**config.mk**
```make
export PLATFORM = ihp-sg13g2
export DESIGN_NAME = branch_predictor
export DESIGN_NICKNAME = d
export VERILOG_FILES = /design/src/rtl/branch_predictor.sv
export SDC_FILE = /design/constraint.sdc
export NUM_CORES = 1
export LEC_CHECK = 0
export BUFFER_PORTS_ARGS = -buffer_cell sg13g2_buf_2
export CAP_MARGIN = 20
export CORE_MARGIN = 25
export CORE_UTILIZATION = 45
export CTS_CLUSTER_SIZE = 4
export DETAILED_ROUTE_END_ITERATION = 6
export HOLD_SLACK_MARGIN = 0.15
export PLACE_DENSITY_LB_ADDON = 0.3
export SETUP_SLACK_MARGIN = 0.3
export SYNTH_ARGS = -nofsm -noshare
export SYNTH_HDL_FRONTEND = slang
export SYNTH_SLANG_ARGS = --single-unit
```
**constraint.sdc**
```tcl
create_clock -name clk_in -period 4.8 [get_ports clk_in]
set_input_delay 0.96 -clock clk_in [delete_from_list [all_inputs] [get_ports clk_in]]
set_output_delay 0.96 -clock clk_in [all_outputs]
set_load 0.01 [all_outputs]
```
**src/rtl/branch_predictor.sv**
```systemverilog
// Bimodal branch predictor: 2-bit counter BHT plus an in-order queue of
// in-flight predictions that resolve, train the BHT and raise redirects.
module branch_predictor #(
    parameter int BHT_ENTRIES = 64,
    parameter int INFLIGHT    = 4,
    localparam int TAGW       = $clog2(INFLIGHT),
    localparam int IDXW       = $clog2(BHT_ENTRIES)
) (
    input  logic            clk_in,
    input  logic            rst_n_in,
    input  logic            pred_valid_in,
    input  logic [31:0]     pred_pc_in,
    input  logic [31:0]     pred_target_in,
    output logic            pred_ready_out,
    output logic            pred_rsp_valid_out,
    output logic            pred_taken_out,
    output logic [TAGW-1:0] pred_tag_out,
    input  logic            resolve_valid_in,
    input  logic [TAGW-1:0] resolve_tag_in,
    input  logic            resolve_taken_in,
    output logic            mispredict_out,
    output logic [31:0]     redirect_pc_out,
    output logic            protocol_err_out
);

    localparam logic [TAGW:0] FULL = INFLIGHT[TAGW:0];

    logic [1:0]      bht [BHT_ENTRIES];
    logic [31:0]     q_pc [INFLIGHT];
    logic [31:0]     q_tgt [INFLIGHT];
    logic            q_pred [INFLIGHT];
    logic [TAGW-1:0] head;
    logic [TAGW-1:0] tail;
    logic [TAGW:0]   count;

    logic            legal;
    logic            mis;
    logic            accept;
    logic [1:0]      ctr_rd;
    logic [IDXW-1:0] res_idx;
    logic [1:0]      ctr_old;
    logic [1:0]      ctr_new;

    assign pred_ready_out = count < FULL;
    assign legal   = resolve_valid_in && (count != '0) && (resolve_tag_in == head);
    assign mis     = legal && (resolve_taken_in != q_pred[head]);
    assign accept  = pred_valid_in && pred_ready_out && !mis;
    assign ctr_rd  = bht[pred_pc_in[IDXW+1:2]];
    assign res_idx = q_pc[head][IDXW+1:2];
    assign ctr_old = bht[res_idx];

    always_comb begin
        ctr_new = ctr_old;
        if (resolve_taken_in && ctr_old != 2'b11)
            ctr_new = ctr_old + 2'b01;
        else if (!resolve_taken_in && ctr_old != 2'b00)
            ctr_new = ctr_old - 2'b01;
    end

    // Payload storage needs no reset: count/head gate every read.
    always_ff @(posedge clk_in) begin
        if (accept) begin
            q_pc[tail]   <= pred_pc_in;
            q_tgt[tail]  <= pred_target_in;
            q_pred[tail] <= ctr_rd[1];
        end
    end

    always_ff @(posedge clk_in or negedge rst_n_in) begin
        if (!rst_n_in) begin
            for (int i = 0; i < BHT_ENTRIES; i++)
                bht[i] <= 2'b01;
            head               <= '0;
            tail               <= '0;
            count              <= '0;
            pred_rsp_valid_out <= 1'b0;
            pred_taken_out     <= 1'b0;
            pred_tag_out       <= '0;
            mispredict_out     <= 1'b0;
            redirect_pc_out    <= '0;
            protocol_err_out   <= 1'b0;
        end else begin
            pred_rsp_valid_out <= accept;
            mispredict_out     <= mis;
            if (accept) begin
                pred_taken_out <= ctr_rd[1];
                pred_tag_out   <= tail;
            end
            if (legal)
                bht[res_idx] <= ctr_new;
            if (resolve_valid_in && !legal)
                protocol_err_out <= 1'b1;
            if (mis) begin
                redirect_pc_out <= resolve_taken_in ? q_tgt[head]
                                                    : q_pc[head] + 32'd4;
                head  <= '0;
                tail  <= '0;
                count <= '0;
            end else begin
                if (accept)
                    tail <= tail + 1'b1;
                if (legal)
                    head <= head + 1'b1;
                unique case ({accept, legal})
                    2'b10:   count <= count + 1'b1;
                    2'b01:   count <= count - 1'b1;
                    default: count <= count;
                endcase
            end
        end
    end

endmodule

```
==> results of run 1 <==
-- per-layer routing --
| metal | up-vias | share of wire (%) | GRT usage [%] |
|---|---|---|---|
| Metal1 | 6974 | - | - |
| Metal2 | 6496 | 55 | 20.7 |
| Metal3 | 214 | 42 | 12.5 |
| Metal4 | 0 | 2.3 | 0 |
| Metal5 | - | 0 | 0 |
-- critical path, cell delays in order, from the launching register on --
cell and delay (ps):
dfrbpq_1 310, buf_1 400, mux4_1 430, buf_1 190
nand2_1 90, nor2_1 220, a21oi_1 210, nand4_1 150
a21oi_2 80, o21ai_1 410, buf_2 250, buf_1 170
buf_1 200, o21ai_1 110
-- logic make-up (layout without fill, tap and decap cells) --
| group | count (synthesis) | after routing | share of synthesized area, % |
|---|---|---|---|
| mux | 387 | 387 | 24.2 |
| flops | 433 | 433 | 55.1 |
| compound gates | 211 | 211 | 5.06 |
| other cells | 1 | 260 | 0.0188 |
| simple gates | 373 | 373 | 8.02 |
| buf+inv | 150 | 415 | 6.27 |
| xor+xnor | 35 | 35 | 1.32 |
-- cell type report --
| cell class | instances | share of cell area (%) |
|---|---|---|
| Timing Repair Buffer | 267 | 4.64 |
| Clock buffer | 129 | 12.7 |
| Clock inverter | 2 | 0.0276 |
| Sequential cell | 433 | 46.0 |
| Tie cell | 260 | 4.10 |
| Inverter | 17 | 0.205 |
| Multi-Input combinational cell | 1006 | 32.3 |
-- metrics by stage --
stage / cells / worst slack (ps) / total power, mW / instance area (um^2)
after CTS: 2114 / 1470 / 17.2 / 46100
after floorplan: 1849 / 2400 / 11.6 / 40400
after global routing: 2114 / 1220 / 17.8 / 46100
after global placement: 1983 / 1610 / 11.8 / 40200
final: 2114 / 1410 / 17.2 / 46100
after detailed placement: 1983 / 1520 / 11.9 / 40200
-- flip-flops by register name, indices dropped and copies added, names as in the netlist, 3 cells and up --
| signal | cells |
|---|---|
| bht | 128 |
| count | 3 |
| q_pc | 128 |
| q_pred | 4 |
| q_tgt | 128 |
| redirect_pc_out | 32 |
-- path summary, 6_finish.rpt --
path	start	to	slack [ps]	cells after the start
hold reg to reg	bht[122]$_DFFE_PN1P_	bht[122]$_DFFE_PN1P_	280	2
max in group asynchronous	rst_n_in	redirect_pc_out[4]$_DFFE_PN0P_	2670	6
setup / recovery	head[0]$_DFFE_PN0P_	bht[68]$_DFFE_PN1P_	1410	13
hold / removal	bht[122]$_DFFE_PN1P_	bht[122]$_DFFE_PN1P_	280	2
setup reg to reg	head[0]$_DFFE_PN0P_	bht[68]$_DFFE_PN1P_	1410	13
min in group asynchronous	rst_n_in	bht[8]$_DFFE_PN1P_	900	1
-- power groups by stage --
stage	combinational [mW]	sequential [mW]	clock, mW
2_1_floorplan	4.23	7.34	0
3_3_place_gp	4.27	7.54	0
3_5_place_dp	4.32	7.58	0
4_1_cts	4.36	7.56	5.32
5_1_grt	4.70	7.67	5.48
6_report	4.36	7.55	5.29
-- placed cells by master (no fill, tap or decap), types with 11 or more instances in the layout --
cell type,count
inv_1,17
mux4_1,116
a21oi_1,27
and2_1,13
nand4_1,11
mux2_1,271
nor3_1,16
buf_1,157
buf_2,110
nand2_1,238
nor2_1,43
buf_16,129
tiehi,260
xnor2_1,27
dfrbpq_1,433
o21ai_1,173
==> summary.md, run 1 <==
| Metric | Value |
|---|---|
| CTS sink cnt | `433` |
| Drt wl/cell | `34.7 um` |
| Max-fanout violation count | `1` |
| WL Metal3 | `31100 um` |
| Fin. Hold Viols | `0` |
| Worst-Skew Late Latency | `340 ps` |
| Switch share | `23.9%` |
| Overflow after GRT | `0` |
| Global-route wire length before repair | `110000 um` |
| Cts hold-fix bufs | `0` |
| Largest cells by area after synthesis | `dfrbpq_1, mux2_1, mux4_1, nand2_1, o21ai_1` |
| Synth top cells by count | `dfrbpq_1, mux2_1, nand2_1` |
| Post-synthesis sequential area ratio | `55.1%` |
| Share of post-route cells with drive strength above 1 | `12.4%` |
| IR drop worst, VDD | `0.00546 V` |
| Normalized max-slew margin | `57.3%` |
| Root Driver | `buf_16` |
| H-tree Lvls | `4` |
| Slew Limit Fails | `0` |
| Gr usage total | `8.09%` |
| Chip height | `343 um` |
| Die X | `343 um` |
| Multi-input gate area | `0.0149 mm^2` |
| Total negative slack | `0 ps` |
| Net Sw Power | `4.11 mW` |
| Outcome | `finished with violations` |
| Fin Hold WS | `280 ps` |
| Die area | `0.117 mm^2` |
| Count leader, synth | `dfrbpq_1` |
| P_leak | `2810 nW` |
| Crit Path Class | `register to register` |
| DR iter-0 viols | `705` |
| I/O pin count | `110` |
| Skew final | `25.0 ps` |
| Pin count of the biggest net entering global routing | `17` |
| Num CTS Buffers | `126` |
| Core ar. | `0.0849 mm^2` |
| Final setup viols | `0` |
| Port bufs | `109` |
| Tap Count | `0` |
| Metal2 wire length | `40500 um` |
| Most used DFF post-synth | `dfrbpq_1` |
| Synth top area share | `55.1%` |
| Hold Crit Class | `register to register` |
| Crit. End Element | `register` |
| Core Util, Final | `54.2%` |
| Final Wtd Congestion | `0.502` |
| N_diodes | `0` |
| Final period util | `70.5%` |
| # fillers | `4233` |
| Post-Synthesis Cells | `1590` |
| Area delta synth->final | `19.6%` |
| HPWL after DPL | `54600 um` |
| TritonRoute pass-1 iters | `5` |
| Critical Path Start Type | `register` |
| Final net count | `2182` |
| Share of power burned in combinational logic | `25.3%` |
| Initial antenna violation count | `0` |
| Post-DRT Antenna Nets | `0` |
| Internal power | `13.1 mW` |
| Warnings from Yosys | `1` |
| Clk pwr share | `30.8%` |
| Worst-path clk slew | `20 ps` |
| Max-cap violations | `0` |
| Flop pwr share | `43.9%` |
| CP arrival | `3580 ps` |
| Initial Util | `45.3%` |
| Total number of vias | `13700` |
| Vias in the first global route | `14500` |
| Synthesized area per cell | `24.2 um^2` |
| Final WL | `73300 um` |
| Max Freq | `295 MHz` |
| Slew @ Worst Pin | `1070 ps` |
| Min Tclk post-route | `3390 ps` |
| Clock Tree Buf Depth | `3` |
| Vias/cell | `6.47` |
| RSZ-0062 raised after global routing | `false` |
| Post-CTS setup buffer count | `0` |
| DRC viols | `0` |
| Failing checks | `max-fanout violations` |
| Post_cts resized | `0` |
| FP Rows | `77` |
| Routed length on Metal4 | `1650 um` |
| CTS tree | `built` |
| Reg area | `0.0212 mm^2` |
| Pwr/cell area | `373 mW/mm^2` |
| CP max FO | `8` |
| Area of the mapped netlist | `0.0385 mm^2` |
| CP required | `5000 ps` |
| #FFs+latches synth | `433` |
| Cell variety after synth | `38` |
| Largest area contributor in the netlist | `dfrbpq_1` |
No activity file was read; power rests on OpenSTA's default activity.
==> run 2: changes to the inputs <==
- clock period: 4.8 -> 3.2 ns (I/O delays scaled with it)
==> run 2 against run 1 <==
Against the previous run:
- the flow still finishes with violations (max-fanout violations)
- clock power rose by 50%
- cell count rose by 1.5%
- clock skew fell by 13 ps
- critical path depth fell by 3
- die area did not move
- design area rose by 0.68%
- via count rose by 1.6%
- register-to-register slack got worse by 940 ps
- maximum frequency rose by 24%
- worst setup slack got worse by 940 ps
- sequential cell count did not move
- first-iteration DRC count rose by 6.4%
==> summary.md, run 2 (same netlist as run 1, synthesis figures left out) <==
| Metric | Value |
|---|---|
| Outcome | `finished with violations (unchanged)` |
| Failing checks | `max-fanout violations (unchanged)` |
| Post-route cell area | `0.0464 mm^2 (was 0.0461 mm^2)` |
| Placed insts | `2007 (was 1983)` |
| Max-cap violations | `0 (unchanged)` |
| Biggest regs | `bht x128, q_pc x128, q_tgt x128 (unchanged)` |
| Dpl ws | `426 ps (was 1520 ps)` |
| Share of post-route cells with drive strength above 1 | `13.4% (was 12.4%)` |
| Final Wtd Congestion | `0.507 (was 0.502)` |
| Core Util, Final | `54.6% (was 54.2%)` |
| TritonRoute pass-1 iters | `4 (was 5)` |
| Pin count of the biggest net entering global routing | `17 (unchanged)` |
| FP Rows | `77 (unchanged)` |
| Final total power | `25.9 mW (was 17.2 mW)` |
| Root Driver | `buf_16 (unchanged)` |
| Num CTS Buffers | `126 (unchanged)` |
| Tap Count | `0 (unchanged)` |
| GR Layer Usage Metal3 | `12.8% (was 12.5%)` |
| Die area | `0.117 mm^2 (unchanged)` |
| Most common cell after layout, fill and taps aside | `dfrbpq_1 (unchanged)` |
| N_diodes | `0 (unchanged)` |
| DP Area | `0.0405 mm^2 (was 0.0402 mm^2)` |
| Chip height | `343 um (unchanged)` |
| RR Startpoint | `head[0]$_DFFE_PN0P_ (unchanged)` |
| Post-route insts no fill | `2146 (was 2114)` |
| Slowest-stage cell, CP | `mux4_1 (unchanged)` |
| Area delta synth->final | `20.4% (was 19.6%)` |
| I/O pin count | `110 (unchanged)` |
| Most used routing layer | `Metal2 (unchanged)` |
| CTS sink cnt | `433 (unchanged)` |
| Worst Path Buf+Inv | `3 (was 5)` |
| Initial Util | `45.3% (unchanged)` |
| Flop2flop setup slack | `470 ps (was 1410 ps)` |
| Pwr/cell area | `559 mW/mm^2 (was 373 mW/mm^2)` |
| Fin Hold WS | `282 ps (was 280 ps)` |
| Fin. Hold Viols | `0 (unchanged)` |
| WP depth | `10 (was 13)` |
| DR iter-0 viols | `750 (was 705)` |
| H-tree Lvls | `4 (unchanged)` |
| Global-route wire length before repair | `112000 um (was 110000 um)` |
| Metal4 GRT Util | `0.105% (was 0%)` |
| Normalized max-slew margin | `72.4% (was 57.3%)` |
| P_leak | `2790 nW (was 2810 nW)` |
| Critical Path Start Type | `register (unchanged)` |
| Worst R2R Path Depth | `10 (was 13)` |
| CP required | `3400 ps (was 5000 ps)` |
| Hold Crit Class | `register to register (unchanged)` |
| CP max FO | `8 (unchanged)` |
| Crit. End Element | `register (unchanged)` |
| Slew Limit Fails | `0 (unchanged)` |
| DRC viols | `0 (unchanged)` |
| Worst-path clk slew | `20 ps (about the same)` |
| Multi-input gate area | `0.0149 mm^2 (unchanged)` |
| CTS tree | `built (unchanged)` |
| Overflow after GRT | `0 (unchanged)` |
| Gr usage total | `8.29% (was 8.09%)` |
| Critical path's top delay family | `buffers and inverters (unchanged)` |
| Skew final | `11.7 ps (was 25.0 ps)` |
| Worst-Skew Late Latency | `330 ps (was 340 ps)` |
| Port bufs | `109 (unchanged)` |
| Commonest cells after routing, fill and taps aside | `dfrbpq_1, mux2_1, tiehi (unchanged)` |
| Crit path capture | `bht[53]$_DFFE_PN0P_ (was bht[68]$_DFFE_PN1P_)` |
| IR drop worst, VDD | `0.0159 V (was 0.00546 V)` |
| Min Tclk post-route | `2730 ps (was 3390 ps)` |
| Vias/cell | `6.48 (was 6.47)` |
| Max Freq | `367 MHz (was 295 MHz)` |
| Post_cts resized | `0 (unchanged)` |
| Total number of vias | `13900 (was 13700)` |
| Vias in the first global route | `14700 (was 14500)` |
| RR Endpoint | `bht[53]$_DFFE_PN0P_ (was bht[68]$_DFFE_PN1P_)` |
| Clock Tree Buf Depth | `3 (unchanged)` |
| Setup slack after layout | `474 ps (was 1410 ps)` |
| Worst-path cell chain | `mux4_1, buf_1, mux4_1, a221oi_1, nand4_1, a22oi_1, a21o_1, buf_2, buf_1, o21ai_1 (was buf_1, mux4_1, buf_1, nand2_1, nor2_1, a21oi_1, nand4_1, a21oi_2, o21ai_1, buf_2, buf_1, buf_1, o21ai_1)` |
| Drt wl/cell | `35.1 um (was 34.7 um)` |
| Final setup viols | `0 (unchanged)` |
| Crit Path Class | `register to register (unchanged)` |
| Routing usage on Metal2 | `21.0% (was 20.7%)` |
| HPWL after DPL | `56900 um (was 54600 um)` |
| Initial antenna violation count | `0 (unchanged)` |
| Max-fanout violation count | `1 (unchanged)` |
| Die X | `343 um (unchanged)` |
| Final period util | `85.2% (was 70.5%)` |
| Biggest cell delay along the critical path | `350 ps (was 430 ps)` |
| Critical path launch point | `head[0]$_DFFE_PN0P_ (unchanged)` |
| Post-DRT Antenna Nets | `0 (unchanged)` |
| Total negative slack | `0 ps (unchanged)` |
| Final net count | `2214 (was 2182)` |
| Final WL | `75300 um (was 73300 um)` |
| # fillers | `4279 (was 4233)` |
| Core ar. | `0.0849 mm^2 (unchanged)` |
| Hold_sp | `bht[28]$_DFFE_PN1P_ (was bht[122]$_DFFE_PN1P_)` |
| Post-CTS setup buffer count | `0 (unchanged)` |
| RSZ-0062 raised after global routing | `false (unchanged)` |
| Reg area | `0.0212 mm^2 (unchanged)` |
| Cts hold-fix bufs | `0 (unchanged)` |
| CP arrival | `2930 ps (was 3580 ps)` |
| Hold path depth | `2 (unchanged)` |
| Slew @ Worst Pin | `693 ps (was 1070 ps)` |
==> run 2: layout make-up <==
class	instances	area share, %
clock buffers	129	12.6
flip-flops and latches	433	45.7
tie cells	260	4.07
multi-input cells	1006	32.1
clock inverters	2	0.0274
repair buffers	299	5.28
inverters	17	0.203
==> run 2: worst min path at each step <==
stage | end | slack (ps)
after global placement | bht[92]$_DFFE_PN1P_ | 270
after global routing | bht[46]$_DFFE_PN1P_ | 290
after CTS | bht[28]$_DFFE_PN1P_ | 280
final | bht[28]$_DFFE_PN1P_ | 280
after floorplan | bht[126]$_DFFE_PN1P_ | 260
after detailed placement | bht[28]$_DFFE_PN1P_ | 280
==> run 2: layer usage <==
layer	wire length, um	part of all wire, %
Metal5	36	0.048
Metal4	1890	2.5
Metal2	41500	55
Metal3	31900	42
==> run 2: worst min-delay path: cells and delay by family, from the launching register on <==
family | cells | cell delay [ps]
AND/OR/NAND/NOR | 1 | 40
flip-flops | 1 | 170
AO/OA/AOI/OAI | 1 | 40
==> run 2: power breakdown <==
group,switching [mW],total [mW],internal [mW]
sequential,0.897,11.3,10.4
clock,2.11,7.94,5.82
combinational,3.24,6.68,3.44
total,6.25,25.9,19.7
==> run 3: changes to the inputs <==
- CORE_UTILIZATION: 45 -> 25
==> run 3 against run 2 <==
Against the previous run:
- the run still ends with max-fanout violations unresolved
- design area up 0.26%
- combinational power up 3.7%
- worst hold slack worse by 1.8 ps
- clock-buffer cell count unchanged
- global-route usage down 2.8 points
- critical path type unchanged
- largest cell class unchanged
- largest power group unchanged
==> summary.md, run 3 (same netlist as run 1, synthesis figures left out) <==
| Metric | Value |
|---|---|
| Outcome | `finished with violations (unchanged)` |
| Failing checks | `max-fanout violations (unchanged)` |
| Pwr/cell area | `565 mW/mm^2 (was 559 mW/mm^2)` |
| Slew Limit Fails | `0 (unchanged)` |
| Root Driver | `buf_16 (unchanged)` |
| Skew final | `12.2 ps (was 11.7 ps)` |
| HPWL after DPL | `63500 um (was 56900 um)` |
| Max Freq | `363 MHz (was 367 MHz)` |
| Clock Tree Buf Depth | `3 (unchanged)` |
| Worst-path cell chain | `buf_1, mux4_1, buf_1, inv_1, nor2_1, a221oi_1, nand4_1, a22oi_1, a21o_1, buf_1, buf_1, o21ai_1 (was mux4_1, buf_1, mux4_1, a221oi_1, nand4_1, a22oi_1, a21o_1, buf_2, buf_1, o21ai_1)` |
| Total number of vias | `13700 (was 13900)` |
| Core ar. | `0.152 mm^2 (was 0.0849 mm^2)` |
| Initial Util | `25.3% (was 45.3%)` |
| Hold Crit Class | `register to register (unchanged)` |
| Vias/cell | `6.35 (was 6.48)` |
| CTS tree | `built (unchanged)` |
| # fillers | `9686 (was 4279)` |
| Final total power | `26.3 mW (was 25.9 mW)` |
| Worst-Skew Late Latency | `350 ps (was 330 ps)` |
| FP Rows | `103 (was 77)` |
| CP arrival | `2970 ps (was 2930 ps)` |
| Max-cap violations | `0 (unchanged)` |
| Worst-path clk slew | `20 ps (about the same)` |
| P_leak | `6980 nW (was 2790 nW)` |
| CP required | `3410 ps (was 3400 ps)` |
| Min Tclk post-route | `2750 ps (was 2730 ps)` |
| I/O pin count | `110 (unchanged)` |
| Initial antenna violation count | `2 (was 0)` |
| Normalized max-slew margin | `73.6% (was 72.4%)` |
| Final period util | `86.1% (was 85.2%)` |
| Final WL | `82800 um (was 75300 um)` |
| Commonest cells after routing, fill and taps aside | `dfrbpq_1, mux2_1, tiehi (unchanged)` |
| Final net count | `2219 (was 2214)` |
| H-tree Lvls | `4 (unchanged)` |
| Core Util, Final | `30.5% (was 54.6%)` |
| RR Startpoint | `head[0]$_DFFE_PN0P_ (unchanged)` |
| Total negative slack | `0 ps (unchanged)` |
| Most common cell after layout, fill and taps aside | `dfrbpq_1 (unchanged)` |
| Die X | `443 um (was 343 um)` |
| Critical Path Start Type | `register (unchanged)` |
| CTS sink cnt | `433 (unchanged)` |
| Max-fanout violation count | `1 (unchanged)` |
| Die area | `0.196 mm^2 (was 0.117 mm^2)` |
| Placed insts | `2009 (was 2007)` |
| Cts hold-fix bufs | `0 (unchanged)` |
| Overflow after GRT | `0 (unchanged)` |
| CP max FO | `8 (unchanged)` |
| TritonRoute pass-1 iters | `5 (was 4)` |
| CP dominant cell by count | `buf_1` |
| DR iter-0 viols | `665 (was 750)` |
| Metal2 wire length | `42900 um (was 41500 um)` |
| Hold_sp | `bht[104]$_DFFE_PN1P_ (was bht[28]$_DFFE_PN1P_)` |
| Pin count of the biggest net entering global routing | `17 (unchanged)` |
| DRC viols | `0 (unchanged)` |
| Num CTS Buffers | `126 (unchanged)` |
| Biggest regs | `bht x128, q_pc x128, q_tgt x128 (unchanged)` |
| Slowest-stage cell, CP | `mux4_1 (unchanged)` |
| N_diodes | `0 (unchanged)` |
| RSZ-0062 raised after global routing | `false (unchanged)` |
| Global-route wire length before repair | `120000 um (was 112000 um)` |
| Fin. Hold Viols | `0 (unchanged)` |
| Crit Path Class | `register to register (unchanged)` |
| Critical path launch point | `head[0]$_DFFE_PN0P_ (unchanged)` |
| Slew @ Worst Pin | `662 ps (was 693 ps)` |
| Final setup viols | `0 (unchanged)` |
| Post-DRT Antenna Nets | `0 (unchanged)` |
| Routed length on Metal4 | `1070 um (was 1890 um)` |
| Post-route insts no fill | `2151 (was 2146)` |
| Final Wtd Congestion | `0.489 (was 0.507)` |
| Area delta synth->final | `20.7% (was 20.4%)` |
| Tap Count | `0 (unchanged)` |
| Biggest cell delay along the critical path | `350 ps (about the same)` |
| WL Metal3 | `38800 um (was 31900 um)` |
| IR drop worst, VDD | `0.0113 V (was 0.0159 V)` |
| Drt wl/cell | `38.5 um (was 35.1 um)` |
| Fin Hold WS | `280 ps (was 282 ps)` |
| Share of post-route cells with drive strength above 1 | `13.9% (was 13.4%)` |
| Crit. End Element | `register (unchanged)` |
| Gr usage total | `5.47% (was 8.29%)` |
| Vias in the first global route | `14900 (was 14700)` |
| Chip height | `443 um (was 343 um)` |
| Port bufs | `109 (unchanged)` |
## run 3: changes by cell type in the layout (fill, tap and decap cells not counted)
cell / before / now
buf_1: 164 / 156
buf_2: 132 / 139
buf_4: 1 / 4
buf_8: 2 / 5
## run 3: worst max-delay path: cells and delay by family (launching register included)
family | cells | cell delay (ps)
AND/OR/NAND/NOR | 2 | 360
multiplexers | 1 | 350
AO/OA/AOI/OAI | 4 | 650
flip-flops | 1 | 300
buffers and inverters | 5 | 960
## run 3: layer usage
layer   up-vias  track usage [%]  part of all wire (%)
Metal1     7037                -                     -
Metal2     6418             12.7                    52
Metal3      197             9.43                    47
Metal4       11           0.0128                   1.3
Metal5        -                0                 0.072
## run 3: repair_timing
action,CTS,global route
pin swaps,0,3
setup buffers,4,7
endpoints found under the setup margin,13,58
gates resized for setup,0,2
## run 3: final timing paths
kind	to	slack, ps	cells after the start
min in group asynchronous	bht[55]$_DFFE_PN0P_	550	1
max in group asynchronous	bht[68]$_DFFE_PN1P_	1840	4
max	bht[77]$_DFFE_PN0P_	450	12
min reg2reg	bht[104]$_DFFE_PN1P_	280	2
max reg2reg	bht[77]$_DFFE_PN0P_	450	12
min	bht[104]$_DFFE_PN1P_	280	2
## run 3: through the flow
step / setup WS [ps] / area (um^2)
detailed placement: 295 / 40500
global placement: 325 / 40500
global route: 307 / 46500
CTS: 373 / 46500
floorplan: 1120 / 40400
finish: 446 / 46500
## run 3: final cells by class
| type | count | area (um^2) | area share, % |
|---|---|---|---|
| tie cells | 260 | 1890 | 4.06 |
| inverters | 17 | 94.3 | 0.203 |
| clock buffers | 129 | 5850 | 12.6 |
| flip-flops and latches | 433 | 21200 | 45.6 |
| multi-input cells | 1006 | 14900 | 32.0 |
| clock inverters | 2 | 12.7 | 0.0273 |
| repair buffers | 304 | 2570 | 5.52 |
## run 3: power by group
group,internal (mW),switching (mW),total [mW]
Sequential,10.4,0.867,11.3
Clock,5.82,2.20,8.03
Combinational,3.58,3.35,6.93
